`src/rtl/secuenciador_de_melodia_if.sv`:
```
// Bus between the score controller (master) and the melody sequencer (slave):
// score RAM write port, playback control and the tone-generator outputs.
interface secuenciador_de_melodia_if #(
    parameter int ANCHO_DIR  = 7,
    parameter int ANCHO_FREC = 10,
    parameter int ANCHO_DUR  = 4
);
    logic                  esc_en;
    logic [ANCHO_DIR-1:0]  esc_dir;
    logic [ANCHO_FREC-1:0] esc_frec;
    logic [ANCHO_DUR-1:0]  esc_dur;
    logic [ANCHO_DIR-1:0]  longitud;
    logic                  iniciar;
    logic                  detener;
    logic                  repetir;
    logic [ANCHO_FREC-1:0] frecuencia;
    logic [ANCHO_DIR-1:0]  indice;
    logic                  ocupado;
    logic                  fin;

    modport master (
        output esc_en, esc_dir, esc_frec, esc_dur, longitud, iniciar, detener, repetir,
        input  frecuencia, indice, ocupado, fin
    );

    modport slave (
        input  esc_en, esc_dir, esc_frec, esc_dur, longitud, iniciar, detener, repetir,
        output frecuencia, indice, ocupado, fin
    );
endinterface

```
`src/rtl/secuenciador_de_melodia.sv`:
```
// Programmable melody sequencer: plays a score of frequency/duration entries
// from an internal RAM, with start/stop/loop control and a runtime score length.
// Optional macro ARTICULACION_EN: silences the last tempo tick of every note
// whose duration field is at least 1, leaving total note time unchanged.
module secuenciador_de_melodia #(
    parameter int PROFUNDIDAD = 128,
    parameter int ANCHO_DIR   = 7,
    parameter int ANCHO_FREC  = 10,
    parameter int ANCHO_DUR   = 4,
    parameter int CICLOS_TICK = 1000
) (
    input  logic                          clk,
    input  logic                          rst,
    secuenciador_de_melodia_if.slave      bus
);
    localparam int ANCHO_PRE = $clog2(CICLOS_TICK);
    localparam int ANCHO_MEM = (PROFUNDIDAD > 1) ? $clog2(PROFUNDIDAD) : 1;
    localparam logic [ANCHO_PRE-1:0] PRE_MAX = ANCHO_PRE'(CICLOS_TICK - 1);
    localparam logic [ANCHO_DIR:0]   LIMITE  = (ANCHO_DIR + 1)'(PROFUNDIDAD);
    localparam logic [ANCHO_DIR-1:0] IDX_MAX = ANCHO_DIR'(PROFUNDIDAD - 1);

    localparam logic [1:0] REPOSO  = 2'd0;
    localparam logic [1:0] CARGA   = 2'd1;
    localparam logic [1:0] SONANDO = 2'd2;

    logic [ANCHO_FREC-1:0] r_mem_frec [PROFUNDIDAD];
    logic [ANCHO_DUR-1:0]  r_mem_dur  [PROFUNDIDAD];

    logic [1:0]            r_estado;
    logic [ANCHO_DIR-1:0]  r_indice;
    logic [ANCHO_DIR-1:0]  r_long_lat;
    logic [ANCHO_FREC-1:0] r_frec;
    logic [ANCHO_DUR-1:0]  r_dur;
    logic [ANCHO_DUR-1:0]  r_ticks;
    logic [ANCHO_PRE-1:0]  r_pre;
    logic                  r_fin;

    logic                  w_esc_ok;
    logic [ANCHO_MEM-1:0]  w_dir_esc;
    logic [ANCHO_MEM-1:0]  w_dir_lec;
    logic [ANCHO_DIR-1:0]  w_long_sat;
    logic                  w_tick;
    logic                  w_fin_nota;
    logic                  w_ultima;

    // Out-of-range write addresses are dropped rather than aliased into the RAM.
    assign w_esc_ok   = bus.esc_en && ({1'b0, bus.esc_dir} < LIMITE);
    assign w_dir_esc  = bus.esc_dir[ANCHO_MEM-1:0];
    assign w_dir_lec  = r_indice[ANCHO_MEM-1:0];
    assign w_long_sat = ({1'b0, bus.longitud} >= LIMITE) ? IDX_MAX : bus.longitud;
    assign w_tick     = (r_pre == PRE_MAX);
    assign w_fin_nota = w_tick && (r_ticks == r_dur);
    assign w_ultima   = (r_indice == r_long_lat);

    // Score RAM write port; contents are deliberately not reset.
    always_ff @(posedge clk) begin
        if (w_esc_ok) begin
            r_mem_frec[w_dir_esc] <= bus.esc_frec;
            r_mem_dur[w_dir_esc]  <= bus.esc_dur;
        end
    end

    // Playback FSM; the RAM read is registered directly into frecuencia/dur,
    // so a same-cycle write to the address being loaded yields the old entry.
    always_ff @(posedge clk or posedge rst) begin
        if (rst) begin
            r_estado   <= REPOSO;
            r_indice   <= '0;
            r_long_lat <= '0;
            r_frec     <= '0;
            r_dur      <= '0;
            r_ticks    <= '0;
            r_pre      <= '0;
            r_fin      <= 1'b0;
        end else begin
            r_fin <= 1'b0;
            case (r_estado)
                REPOSO: begin
                    if (bus.iniciar && !bus.detener) begin
                        r_estado   <= CARGA;
                        r_indice   <= '0;
                        r_long_lat <= w_long_sat;
                    end
                end
                CARGA: begin
                    if (bus.detener) begin
                        r_estado <= REPOSO;
                        r_frec   <= '0;
                        r_indice <= '0;
                    end else begin
                        r_estado <= SONANDO;
                        r_frec   <= r_mem_frec[w_dir_lec];
                        r_dur    <= r_mem_dur[w_dir_lec];
                        r_pre    <= '0;
                        r_ticks  <= '0;
                    end
                end
                SONANDO: begin
                    if (bus.detener) begin
                        r_estado <= REPOSO;
                        r_frec   <= '0;
                        r_indice <= '0;
                    end else begin
                        if (w_tick) begin
                            r_pre   <= '0;
                            r_ticks <= r_ticks + 1'b1;
                        end else begin
                            r_pre <= r_pre + 1'b1;
                        end
`ifdef ARTICULACION_EN
                        // Entering the final tick of a multi-tick note: go silent.
                        if (w_tick && (r_dur != '0) && (r_ticks == r_dur - 1'b1)) begin
                            r_frec <= '0;
                        end
`endif
                        if (w_fin_nota) begin
                            if (!w_ultima) begin
                                r_indice <= r_indice + 1'b1;
                                r_estado <= CARGA;
                            end else if (bus.repetir) begin
                                r_indice <= '0;
                                r_estado <= CARGA;
                            end else begin
                                r_estado <= REPOSO;
                                r_frec   <= '0;
                                r_fin    <= 1'b1;
                            end
                        end
                    end
                end
                default: r_estado <= REPOSO;
            endcase
        end
    end

    assign bus.frecuencia = r_frec;
    assign bus.indice     = r_indice;
    assign bus.ocupado    = (r_estado != REPOSO);
    assign bus.fin        = r_fin;
endmodule
```
`src/flat_wrapper.sv`:
```
// flat-port wrapper written by rule: the top's interface ports become plain ports
module secuenciador_de_melodia_flat 
#(
    parameter int PROFUNDIDAD = 128,
    parameter int ANCHO_DIR   = 7,
    parameter int ANCHO_FREC  = 10,
    parameter int ANCHO_DUR   = 4,
    parameter int CICLOS_TICK = 1000
)
  (clk, rst, bus_esc_en, bus_esc_dir, bus_esc_frec, bus_esc_dur, bus_longitud, bus_iniciar, bus_detener, bus_repetir, bus_frecuencia, bus_indice, bus_ocupado, bus_fin);
  secuenciador_de_melodia_if #(.ANCHO_DIR(ANCHO_DIR), .ANCHO_FREC(ANCHO_FREC), .ANCHO_DUR(ANCHO_DUR)) bus_i ();
  input  logic clk;
  input  logic rst;
  input wire logic [$bits(bus_i.esc_en)-1:0] bus_esc_en;
  input wire logic [$bits(bus_i.esc_dir)-1:0] bus_esc_dir;
  input wire logic [$bits(bus_i.esc_frec)-1:0] bus_esc_frec;
  input wire logic [$bits(bus_i.esc_dur)-1:0] bus_esc_dur;
  input wire logic [$bits(bus_i.longitud)-1:0] bus_longitud;
  input wire logic [$bits(bus_i.iniciar)-1:0] bus_iniciar;
  input wire logic [$bits(bus_i.detener)-1:0] bus_detener;
  input wire logic [$bits(bus_i.repetir)-1:0] bus_repetir;
  output wire logic [$bits(bus_i.frecuencia)-1:0] bus_frecuencia;
  output wire logic [$bits(bus_i.indice)-1:0] bus_indice;
  output wire logic [$bits(bus_i.ocupado)-1:0] bus_ocupado;
  output wire logic [$bits(bus_i.fin)-1:0] bus_fin;
  assign bus_i.esc_en = bus_esc_en;
  assign bus_i.esc_dir = bus_esc_dir;
  assign bus_i.esc_frec = bus_esc_frec;
  assign bus_i.esc_dur = bus_esc_dur;
  assign bus_i.longitud = bus_longitud;
  assign bus_i.iniciar = bus_iniciar;
  assign bus_i.detener = bus_detener;
  assign bus_i.repetir = bus_repetir;
  assign bus_frecuencia = bus_i.frecuencia;
  assign bus_indice = bus_i.indice;
  assign bus_ocupado = bus_i.ocupado;
  assign bus_fin = bus_i.fin;
  secuenciador_de_melodia #(.PROFUNDIDAD(PROFUNDIDAD), .ANCHO_DIR(ANCHO_DIR), .ANCHO_FREC(ANCHO_FREC), .ANCHO_DUR(ANCHO_DUR), .CICLOS_TICK(CICLOS_TICK)) u_core (.clk(clk), .rst(rst), .bus(bus_i));
endmodule
```
`config.mk`:
```
export PLATFORM = asap7
export DESIGN_NAME = secuenciador_de_melodia_flat
export DESIGN_NICKNAME = d
export VERILOG_FILES = /design/src/rtl/secuenciador_de_melodia_if.sv /design/src/rtl/secuenciador_de_melodia.sv /design/src/flat_wrapper.sv
export SDC_FILE = /design/constraint.sdc
export NUM_CORES = 2
export LEC_CHECK = 0
export ABC_AREA = 1
export BUFFER_PORTS_ARGS = -buffer_cell BUFx2_ASAP7_75t_R
export CAP_MARGIN = 20
export CORE_MARGIN = 2
export CORE_UTILIZATION = 55
export CORNER = BC
export CTS_BUF_LIST = BUFx4_ASAP7_75t_R BUFx8_ASAP7_75t_R
export DETAILED_ROUTE_END_ITERATION = 12
export GPL_TIMING_DRIVEN = 0
export PLACE_DENSITY = 0.77
export SLEW_MARGIN = 20
export SYNTH_ARGS = -nofsm -noshare
export SYNTH_HDL_FRONTEND = slang
export SYNTH_SLANG_ARGS = --single-unit
```
`constraint.sdc`:
```
# times in ps, capacitances in fF
create_clock -name clk -period 282 [get_ports clk]
set_input_delay 14.1 -clock clk [delete_from_list [all_inputs] [get_ports clk]]
set_output_delay 14.1 -clock clk [all_outputs]
set_load 5 [all_outputs]
```
`asap7_excerpts/config.mk`:
```
# From asap7/config.mk (excerpt)
# The design's config.mk overrides what is set with ?=.
export DONT_USE_CELLS          = *x1p*_ASAP7* *xp*_ASAP7*
export DONT_USE_CELLS          += SDF* ICG*
export PLACE_DENSITY ?= 0.60
export MIN_ROUTING_LAYER       ?= M2
export MIN_CLK_ROUTING_LAYER   ?= M4
export MAX_ROUTING_LAYER       ?= M7
```
`asap7_excerpts/tech.lef`:
```
# From asap7/lef/asap7_tech_1x_201209.lef (excerpt)
LAYER M2
  TYPE ROUTING ;
  DIRECTION HORIZONTAL ;
  WIDTH 0.018 ;
  PITCH 0.045 0.036 ;
END M2
LAYER M3
  TYPE ROUTING ;
  DIRECTION VERTICAL ;
  PITCH 0.036 ;
  WIDTH 0.018 ;
END M3
LAYER M4
  TYPE ROUTING ;
  DIRECTION HORIZONTAL ;
  PITCH 0.048 ;
  WIDTH 0.024 ;
END M4
LAYER M5
  TYPE ROUTING ;
  DIRECTION VERTICAL ;
  PITCH 0.048 ;
  WIDTH 0.024 ;
END M5
LAYER M6
  TYPE ROUTING ;
  DIRECTION HORIZONTAL ;
  PITCH 0.064 ;
  WIDTH 0.032 ;
END M6
LAYER M7
  TYPE ROUTING ;
  DIRECTION VERTICAL ;
  PITCH 0.064 ;
  WIDTH 0.032 ;
  TYPE ROUTING ;
  DIRECTION VERTICAL ;
END M7
# From asap7/lef/asap7sc7p5t_28_R_1x_220121a.lef (excerpt)
SITE asap7sc7p5t
  CLASS CORE ;
  SIZE 0.054 BY 0.270 ;
END asap7sc7p5t
```
`asap7_excerpts/setRC.tcl`:
```
# From asap7/setRC.tcl (excerpt)
# Resistance in kohm and capacitance in fF, per um of wire. Final timing uses extracted values instead.
set_layer_rc -layer M2 -resistance 4.62311E-02 -capacitance 1.84542E-01
set_layer_rc -layer M3 -resistance 3.63251E-02 -capacitance 1.53955E-01
set_layer_rc -layer M4 -resistance 2.03083E-02 -capacitance 1.89434E-01
set_layer_rc -layer M5 -resistance 1.93005E-02 -capacitance 1.71593E-01
set_layer_rc -layer M6 -resistance 1.18619E-02 -capacitance 1.76146E-01
set_layer_rc -layer M7 -resistance 1.25311E-02 -capacitance 1.47030E-01
set_wire_rc -signal -resistance 3.23151E-02 -capacitance 1.73323E-01
set_wire_rc -clock -resistance 5.13971E-02 -capacitance 1.44549E-01
```
`asap7_excerpts/cells.lib`:
```
/* An excerpt, not the whole library; the values are those that the flow read. It holds, for a
   selection of cell families, the type with the most instances after synthesis. It also covers part
   of the worst setup path after layout. Some of that path's arcs have their delay table, in full.
   Further tables are examples, with their first few index points only. Units and nominal
   conditions, the same in each file, are given once. Everything else is left out. */
/* asap7/lib/NLDM/asap7sc7p5t_AO_RVT_FF_nldm_211120.lib.gz */
library (asap7sc7p5t_AO_RVT_FF_nldm_211120) {
  delay_model : table_lookup;
  capacitive_load_unit (1,ff);
  leakage_power_unit : "1pW";
  time_unit : "1ps";
  voltage_unit : "1V";
  nom_temperature : 0;
  nom_voltage : 0.77;
  operating_conditions (PVT_0P77V_0C) {
    process : 1;
    temperature : 0;
    voltage : 0.77;
  }
  cell (AO21x1_ASAP7_75t_R) {
    area : 0.08748;
    leakage_power () {
      value : 82.0151;
    }
    pin (Y) {
      direction : output;
      function : "(A1 * A2) + (B)";
    }
    pin (A1) {
      direction : input;
      capacitance : 0.620008;
    }
    pin (A2) {
      direction : input;
      capacitance : 0.634173;
    }
    pin (B) {
      direction : input;
      capacitance : 0.634463;
    }
  }
}
/* asap7/lib/NLDM/asap7sc7p5t_INVBUF_RVT_FF_nldm_220122.lib.gz */
library (asap7sc7p5t_INVBUF_RVT_FF_nldm_211120) {
  lu_table_template (delay_template_7x7_x1) {
    variable_1 : input_net_transition;
    variable_2 : total_output_net_capacitance;
  }
  cell (BUFx12f_ASAP7_75t_R) {
    area : 0.26244;
    pin (Y) {
      direction : output;
      function : "A";
      timing () {
        related_pin : "A";
        timing_sense : positive_unate;
        timing_type : combinational;
        cell_fall (delay_template_7x7_x1) {
          index_1 ("5, 10, 20, 40, 80, 160, 320");
          index_2 ("5.76, 11.52, 23.04, 46.08, 92.16, 184.32, 368.64");
          values ( \
            "12.252, 13.9989, 16.9135, 22.1278, 31.9075, 51.2091, 89.6831", \
            "13.8548, 15.603, 18.5397, 23.7199, 33.5404, 52.8436, 91.3182", \
            "16.8647, 18.6264, 21.5805, 26.7748, 36.5894, 55.8234, 94.3049", \
            "21.2243, 23.0763, 26.1282, 31.413, 41.3017, 60.529, 99.0054", \
            "27.3667, 29.3252, 32.5475, 37.9913, 47.9343, 67.343, 105.668", \
            "35.987, 38.1467, 41.6004, 47.2449, 57.2506, 76.5994, 115.15", \
            "48.4865, 50.9096, 54.6943, 60.816, 71.0482, 90.4158, 128.824" \
          );
        }
      }
    }
    pin (A) {
      direction : input;
      capacitance : 2.60175;
    }
  }
}
/* asap7/lib/NLDM/asap7sc7p5t_OA_RVT_FF_nldm_211120.lib.gz */
library (asap7sc7p5t_OA_RVT_FF_nldm_211120) {
  lu_table_template (delay_template_7x7_x1) {
    variable_1 : input_net_transition;
    variable_2 : total_output_net_capacitance;
  }
  cell (OAI21x1_ASAP7_75t_R) {
    area : 0.11664;
    pin (Y) {
      direction : output;
      function : "(!A1 * !A2) + (!B)";
      timing () {
        related_pin : "A1";
        timing_sense : negative_unate;
        timing_type : combinational;
        cell_fall (delay_template_7x7_x1) {
          index_1 ("5, 10, 20, 40, 80, 160, 320");
          index_2 ("0.72, 1.44, 2.88, 5.76, 11.52, 23.04, 46.08");
          values ( \
            "5.76011, 7.29546, 10.2493, 16.0363, 27.5401, 50.4655, 96.3125", \
            "6.50992, 8.20331, 11.2231, 17.0461, 28.5725, 51.5101, 97.3531", \
            "7.56468, 9.48916, 12.9308, 18.9553, 30.5535, 53.5439, 99.3023", \
            "8.97011, 11.4134, 15.4485, 22.4005, 34.5899, 57.5673, 103.347", \
            "10.5055, 13.7112, 18.9404, 27.3377, 41.3182, 65.6091, 111.536", \
            "11.6569, 15.9235, 22.8045, 33.9155, 51.1717, 79.2584, 127.177", \
            "11.543, 17.2271, 26.591, 41.3114, 63.7565, 98.2684, 155.139" \
          );
        }
      }
    }
    pin (A1) {
      direction : input;
      capacitance : 1.23921;
    }
    pin (A2) {
      direction : input;
      capacitance : 1.07892;
    }
    pin (B) {
      direction : input;
      capacitance : 1.37889;
    }
  }
}
/* asap7/lib/NLDM/asap7sc7p5t_SIMPLE_RVT_FF_nldm_211120.lib.gz */
library (asap7sc7p5t_SIMPLE_RVT_FF_nldm_250407) {
  cell (NOR2x1_ASAP7_75t_R) {
    area : 0.08748;
    cell_leakage_power : 45.8729;
    leakage_power () {
      value : 45.8729;
    }
    pin (Y) {
      direction : output;
      function : "(!A * !B)";
    }
    pin (A) {
      direction : input;
      capacitance : 1.08944;
    }
    pin (B) {
      direction : input;
      capacitance : 1.10419;
    }
  }
}
/* asap7/lib/NLDM/asap7sc7p5t_SEQ_RVT_FF_nldm_220123.lib */
library (asap7sc7p5t_SEQ_RVT_FF_nldm_220123) {
  lu_table_template (delay_template_7x7) {
    variable_1 : input_net_transition;
    variable_2 : total_output_net_capacitance;
  }
  power_lut_template (passive_power_template_7x1) {
    variable_1 : input_transition_time;
  }
  cell (DFFASRHQNx1_ASAP7_75t_R) {
    area : 0.37908;
    pin (QN) {
      direction : output;
      function : "IQN";
      timing () {
        related_pin : "CLK";
        timing_sense : non_unate;
        timing_type : rising_edge;
        cell_fall (delay_template_7x7) {
          index_1 ("5, 10, 20, 40, 80, 160, 320");
          index_2 ("0.72, 1.44, 2.88, 5.76, 11.52, 23.04, 46.08");
          values ( \
            "36.5224, 40.4407, 46.7566, 56.3899, 71.9257, 99.6584, 153.253", \
            "38.0546, 41.9779, 48.2945, 57.9249, 73.4601, 101.169, 154.744", \
            "40.8568, 44.7739, 51.0991, 60.73, 76.2625, 103.966, 157.508", \
            "45.0069, 48.9207, 55.2367, 64.8754, 80.4174, 108.155, 161.747", \
            "50.5199, 54.4289, 60.7485, 70.3828, 85.9414, 113.695, 167.257", \
            "57.7569, 61.6462, 67.9493, 77.5765, 93.1119, 120.851, 174.49", \
            "66.8251, 70.6945, 76.9778, 86.5942, 102.135, 129.85, 183.41" \
          );
        }
      }
    }
    pin (CLK) {
      direction : input;
      capacitance : 0.503152;
    }
    pin (D) {
      direction : input;
      capacitance : 0.623429;
    }
    pin (RESETN) {
      direction : input;
      capacitance : 0.802909;
    }
    pin (SETN) {
      direction : input;
      capacitance : 1.16446;
    }
    ff (IQN,IQNN) {
      clear : "!SETN";
      clocked_on : "CLK";
      next_state : "!D";
      preset : "!RESETN";
    }
  }
  cell (DFFHQNx1_ASAP7_75t_R) {
    area : 0.2916;
    leakage_power () {
      value : 150.698;
    }
    pin (QN) {
      direction : output;
      function : "IQN";
    }
    pin (CLK) {
      direction : input;
      capacitance : 0.52201;
      internal_power () {
        when : "(!D * !QN)";
        fall_power (passive_power_template_7x1) {
          index_1 ("5, 10, 20");
          values ( \
            "0.729938, 0.724046, 0.718802" \
          );
        }
      }
    }
    pin (D) {
      direction : input;
      capacitance : 0.62135;
    }
    ff (IQN,IQNN) {
      clocked_on : "CLK";
      next_state : "!D";
    }
  }
}
```
Word level (Yosys, flattened, before mapping)
Memory sizes are Yosys's and may differ from the RTL's. A register that Yosys moved wholly into a read port is not among the register bits. Index checks and enable logic that the tools add are counted.

Register bits after elaboration: 41. RAM bits: 1792. Input port bits: 34. Output and inout port bits: 19. Word-level logic and storage cells: 76. Memories kept: 2.

Memories: u_core.r_mem_frec (depth 128, width 10, read ports 1, clocked after Yosys merged registers in 0, write ports 1, line secuenciador_de_melodia.sv:26) `logic [ANCHO_FREC-1:0] r_mem_frec [PROFUNDIDAD];`; u_core.r_mem_dur (depth 128, width 4, read ports 1, clocked after Yosys merged registers in 1, write ports 1, line secuenciador_de_melodia.sv:27) `logic [ANCHO_DUR-1:0] r_mem_dur [PROFUNDIDAD];`.

$add $sub $neg: 3. Eq/ne operators: 14. Multiplexer cells: 35. Bitwise gates (word level): 1. Reductions and logical operators: 14.

Operators by type and width (count): $mux 10 (8); $mux 7 (6); $pmux 10 s2 (2); $pmux 7 s3 (1); $mux 4 (3); $add 10x1->10 const B (1); $eq 10x10->1 const B (1); $mux 2 (5); $mux 1 (8); $pmux 4 s2 (1); $reduce_and 4->1 (2); $add 7x1->7 const B (1); $eq 7x7->1 (1); $ne 2x2->1 const B (3); $ne 3x2->1 const B (2); $pmux 2 s3 (1); $reduce_and 2->1 (3); $reduce_and 5->1 (1); $add 4x1->4 const B (1); $eq 4x4->1 (1); $ne 2x1->1 const B (2); $ne 4x4->1 const B (1); $reduce_bool 2->1 (2); $ne 3x3->1 const B (1); other kinds (8) (9).

Logic depth before layout (Yosys ltp)
Word-level depth: 5. Mapped depth: 15. Mapped depth without buffers: 11.

Worst setup path before layout
Ideal clock, no wire load.

Path type: register -> register. Start point: register u_core.r_indice[1] (netlist: u_core.bus.indice[1]). End point: register u_core.r_dur[3], read port of u_core.r_mem_dur. Setup time: 15.2 ps. Data arrival time: 222.4 ps. Required time: 266.8 ps. Slack: 44.4 ps. Cell stages (with the launch flop): 12. Buffers on the path: 3. Period minus slack after synthesis: 237.6 ps. Cell sequence: DFFASRHQNx1 > INVx2 > BUFx6f > BUFx2 > BUFx3 > AOI211x1 > OAI21x1 > AOI21x1 > OAI21x1 > AOI21x1 > NOR3x1 > OAI21x1.

RTL lines: start, declared (line secuenciador_de_melodia.sv:30) `logic [ANCHO_DIR-1:0] r_indice;`; start signal, assigned (line secuenciador_de_melodia.sv:118) `r_indice <= r_indice + 1'b1;`; end, declared (line secuenciador_de_melodia.sv:33) `logic [ANCHO_DUR-1:0] r_dur;`.

Worst setup path in the final report
Start point: register u_core.r_indice[0] (netlist: u_core.bus.indice[0]). End point: register u_core.r_frec[1] (netlist: u_core.bus.frecuencia[1]).

Longest elaborated chain between the ends: 3. Elaborated cells between the ends (all ways): 6. Those cells by class: 2 x eq/ne; 2 x mux; 1 x reduce/logical; 1 x memory.

Ends and longest elaborated chain: $mem_v2 128x10 / $eq 7x7->1 (equally long branches); $mux 10 / $ne 3x2->1 (equally long branches); $pmux 10 s2 / $reduce_and 4->1 (equally long branches); end signal, assigned (line secuenciador_de_melodia.sv:92) `r_frec <= r_mem_frec[w_dir_lec];`; end, declared (line secuenciador_de_melodia.sv:32) `logic [ANCHO_FREC-1:0] r_frec;`.

Parallel ways exist; a longest one is shown, timed or not. A chain may end at the register's enable or synchronous reset.

The excerpt's cells in the synthesized netlist
Instances and area: DFFHQNx1 (count 1792, area of all instances 522.547 um2); NOR2x1 (count 1365, area of all instances 119.410 um2); AO21x1 (count 1260, area of all instances 110.225 um2); OAI21x1 (count 619, area of all instances 72.200 um2); DFFASRHQNx1 (count 45, area of all instances 17.059 um2); BUFx12f (count 5, area of all instances 1.312 um2); types not in the excerpt (33) (count 5028, area of all instances 452.680 um2); all cells (count 10114, area of all instances 1295.433 um2).

Worst setup path after layout, arc by arc
With extracted wires. A load is pins plus wire; the timer also models wire resistance, so a delay can differ from the table's value at that load.

Path type: register -> register. Clock arrival at the launching flip-flop: 95.8 ps.

Arcs: DFFASRHQNx1 (timing arc CLK->QN, transitions rise->fall, input wire delay 0.0 ps, input slew 12.2 ps, fanout 1, load capacitance 1.49 fF, cell delay 42.8 ps); BUFx6f (timing arc A->Y, transitions fall->fall, input wire delay 0.1 ps, input slew 19.4 ps, fanout 4, load capacitance 12.81 fF, cell delay 18.1 ps); INVx5 (timing arc A->Y, transitions fall->rise, input wire delay 7.1 ps, input slew 27.1 ps, fanout 2, load capacitance 4.39 fF, cell delay 9.9 ps); BUFx12f (timing arc A->Y, transitions rise->rise, input wire delay 0.8 ps, input slew 13.0 ps, fanout 5, load capacitance 10.59 fF, cell delay 14.8 ps); NAND2x2 (timing arc B->Y, transitions rise->fall, input wire delay 2.3 ps, input slew 12.9 ps, fanout 3, load capacitance 3.06 fF, cell delay 8.9 ps); BUFx6f (timing arc A->Y, transitions fall->fall, input wire delay 0.2 ps, input slew 11.4 ps, fanout 6, load capacitance 8.79 fF, cell delay 16.6 ps); BUFx12f (timing arc A->Y, transitions fall->fall, input wire delay 0.6 ps, input slew 11.7 ps, fanout 6, load capacitance 10.57 fF, cell delay 14.5 ps); BUFx6f (timing arc A->Y, transitions fall->fall, input wire delay 1.5 ps, input slew 11.2 ps, fanout 3, load capacitance 5.59 fF, cell delay 14.5 ps); BUFx6f (timing arc A->Y, transitions fall->fall, input wire delay 2.1 ps, input slew 10.8 ps, fanout 10, load capacitance 29.61 fF, cell delay 19.5 ps); OAI22x1 (timing arc A1->Y, transitions fall->rise, input wire delay 10.1 ps, input slew 44.3 ps, fanout 1, load capacitance 1.54 fF, cell delay 16.1 ps); OAI21x1 (timing arc A1->Y, transitions rise->fall, input wire delay 0.2 ps, input slew 23.5 ps, fanout 1, load capacitance 1.71 fF, cell delay 10.4 ps); AOI21x1 (timing arc A1->Y, transitions fall->rise, input wire delay 0.2 ps, input slew 26.1 ps, fanout 1, load capacitance 2.87 fF, cell delay 16.8 ps); OAI21x1 (timing arc A2->Y, transitions rise->fall, input wire delay 0.9 ps, input slew 31.1 ps, fanout 1, load capacitance 3.23 fF, cell delay 15.3 ps); OAI21x1 (timing arc A2->Y, transitions fall->rise, input wire delay 1.2 ps, input slew 30.0 ps, fanout 1, load capacitance 6.14 fF, cell delay 26.2 ps); OAI21x1 (timing arc A2->Y, transitions rise->fall, input wire delay 3.6 ps, input slew 45.9 ps, fanout 1, load capacitance 3.28 fF, cell delay 17.4 ps); OAI21x1 (timing arc A2->Y, transitions fall->rise, input wire delay 1.1 ps, input slew 30.0 ps, fanout 1, load capacitance 0.93 fF, cell delay 12.6 ps).

Data arrival time: 402.5 ps. Required time: 360.5 ps. Slack: -41.9 ps.

==> metrics <==
routed wire length 60500 µm; Yosys reg bits 1837; crit path launch type flip-flop; root buf cell BUFx8; worst hold path type in -> reg; skew final 8.32 ps; WHS Path Cells 4; DR vias/cell 9.99; remaining global-route overflow 0; FMAX 3.09 GHz; CTS Buffer Depth 3; P&R area growth vs syn 8.42%; footprint of the multi-input gates 649 µm²; commonest register cell after synthesis DFFHQNx1; worst rel slew slack 45.4%; max-slew violations 0; register area 540 µm²; CTS tree done; via count 112363; Pre-antenna DRT Iters 5; CP max stage delay 43 ps; Final ANT Viol Nets 0; RSZ-0062 raised after global routing yes; leak pwr 974 nW; Max-Cap Viols 0; launching point of the worst reg2reg path u_core.bus.indice[0]; H-tree depth 4; Pwr per Cell Area 20400 mW/mm²; largest net degree at the start of global routing 46; critical path type reg -> reg; PortBufs 41; r2r worst-path depth 15; wire per inst 5.38 µm; Yosys cell types 39; Final GP Congestion 0.763; clock sinks 1837; failing checks setup timing; Filler cells 11612; number of buffers created by CTS 208; critical path cell sequence BUFx6f -> INVx5 -> BUFx12f -> NAND2x2 -> BUFx6f -> BUFx12f -> BUFx6f -> BUFx6f -> OAI22x1 -> OAI21x1 -> AOI21x1 -> OAI21x1 -> OAI21x1 -> OAI21x1 -> OAI21x1; chip width 52.5 µm; Worst-Skew Late Latency 99 ps; Initial Utilization 55.3%; CP max FO 10; Total Die Area 0.00276 mm²; cell count after synthesis 10114; # rows 179; endpoints failing hold 0; core box area 0.00234 mm²; Initial DRC Count 3364; pre-CTS WS -75.9 ps; final setup violating endpoints 18; status complete, but fails checks; crit path DAT 402 ps; Final WS setup -41.9 ps; Worst setup EP type flip-flop; fin util 60.0%; total track usage 24.9%; Die Y-Extent 52.5 µm; DRC 0; placed inst area 0.00131 mm²; slew of the pin with the lowest slew margin 175 ps; first-pass GRT wire length 75900 µm; syn avg cell area 0.128 µm²; CP dominant cell by count OAI21x1; Yosys Warn Count 1; post-layout minimum cycle time 324 ps; worst vdd ir 12400 µV; diodes inserted 0; RR Endpoint u_core.bus.frecuencia[1]; share of cells above drive strength 1 26.2%; HP Start bus_esc_frec[6]; vias in the first global route 87361; IO Count 53; Req. time, crit path 361 ps; Final Power 0.0286 W; Crit-path slowest cell DFFASRHQNx1; DP HPWL 40200 µm; flop2flop setup slack -42 ps; Seq/Total Area, Yosys 41.7%; FFs w/ async S/R, synth 2.45%; fin crit share 115%; fin area 0.00140 mm²; Mapped Area 0.00130 mm²; WHS Endpoint u_core.r_mem_frec[44][6]; nets@finish 10672; clk slew on worst S/H paths 12 ps
[Yosys cell counts, types with 2 or more instances]
cell	count	area share, %
BUFx4f	19	0.17
NOR2x1	1365	9.2
BUFx6f	26	0.29
AND2x2	51	0.34
NAND2x1	1141	7.7
NOR3x1	24	0.30
BUFx12f	5	0.10
AO22x1	71	0.72
OA21x2	1154	9.1
BUFx2	627	3.5
AOI21x1	412	3.7
BUFx4	16	0.13
NAND2x2	99	1.1
OR4x1	5	0.039
NAND3x1	43	0.53
AO21x1	1260	8.5
DFFASRHQNx1	45	1.3
AND3x1	57	0.38
AOI211x1	69	0.93
OAI21x1	619	5.6
INVx1	900	3.0
AOI22x1	49	0.55
BUFx3	131	0.88
AO221x1	13	0.15
AOI221x1	10	0.16
INVx2	3	0.014
DFFHQNx1	1792	40
OR2x2	2	0.014
BUFx5	12	0.11
AO32x1	2	0.018
OAI22x1	66	0.74
OR3x1	3	0.020
XOR2x2	17	0.21
[metrics by stage]
| stage | hold WS, ps | cells | setup TNS, ps |
|---|---|---|---|
| CTS | 0.756 | 11226 | -269 |
| global placement | 28.9 | 10647 | -974 |
| floorplan | 17.0 | 10158 | 0 |
| global route | 10.4 | 11251 | -405 |
| detailed placement | 29.1 | 10647 | -949 |
| finish | 9.73 | 11251 | -528 |
[registers in the layout, indices dropped and copies added (netlist names)]
| register | flops |
|---|---|
| u_core.r_mem_frec | 1280 |
| u_core.r_mem_dur | 512 |
| u_core.bus.frecuencia | 10 |
| u_core.r_pre | 10 |
| u_core.bus.indice | 7 |
| u_core.r_long_lat | 7 |
| u_core.r_dur | 4 |
| u_core.r_ticks | 4 |
| u_core.r_estado | 2 |
| u_core.bus.fin | 1 |
[cells in the final DEF (no fill, tap or decap), types with 73 or more instances in the layout]
cell type | netlist | layout
DFFHQNx1 | 1792 | 1792
NOR2x1 | 1365 | 1360
AO21x1 | 1260 | 1260
OA21x2 | 1154 | 1154
NAND2x1 | 1141 | 1139
INVx1 | 900 | 896
BUFx2 | 627 | 677
OAI21x1 | 619 | 619
AOI21x1 | 412 | 412
BUFx8 | 0 | 279
BUFx3 | 131 | 191
NAND2x2 | 99 | 101
BUFx6f | 26 | 89
BUFx4 | 16 | 88
BUFx4f | 19 | 73
[critical path: cells and delay by family, from the launching register on]
kind                   cells  cell delay, ps
and+or+nand+nor            1               9
buffers and inverters      7             108
AOI/OAI and AO/OA          7             115
DFF                        1              43
[how the worst max path moves through the flow]
stage	from	end	cells past startpoint
2_1_floorplan	u_core.bus.indice[1]	u_core.r_dur[3]	11
3_3_place_gp	u_core.bus.indice[1]	u_core.bus.frecuencia[0]	10
3_5_place_dp	u_core.bus.indice[1]	u_core.r_dur[2]	12
4_1_cts	u_core.bus.indice[1]	u_core.bus.frecuencia[1]	13
5_1_grt	u_core.bus.indice[0]	u_core.bus.frecuencia[1]	15
6_report	u_core.bus.indice[0]	u_core.bus.frecuencia[1]	15
[logic make-up after synthesis]
group	synth area share, %
AOI/OAI and AO/OA	30.2
DFF	41.7
and+or+nand+nor	19.7
xor gates and xnor gates	0.223
other	0.00338
buffers and inverters	8.27
[report_power, final]
group	leakage (nW)	switching, W	internal, W
Combinational	659	0.00488	0.00302
Clock	49.2	0.00382	0.00508
Sequential	265	0.000561	0.0113
[what timing repair did]
action,4_1_cts,5_1_grt
resized for setup,394,73
hold buffers,130,0
pin swaps,65,40
gates cloned,5,1
setup endpoints to repair,25,18
endpoints found under the hold margin,680,0
setup buffers,71,25
[routing by layer]
metal | routed length, µm | share of wire (%) | track usage, %
M2 | 14000 | 23 | 43.9
M3 | 24300 | 40 | 43.0
M4 | 14500 | 24 | 21.5
M5 | 6310 | 10 | 15.4
M6 | 1150 | 1.9 | 1.30
M7 | 319 | 0.53 | 0.719
[cell type report]
cell class              count  share of cell area, %
flip-flops and latches   1837                   38.4
multi-input cells        6536                   46.2
repair inverters            1                0.00623
well taps                 448                  0.930
clock buffers             351                   4.00
plain buffers             833                   5.58
tie cells                  45                  0.140
inverters                 904                   2.84
repair buffers            272                   1.72
clock inverters            24                  0.146
Note: power is estimated with default switching activity, not from simulation.
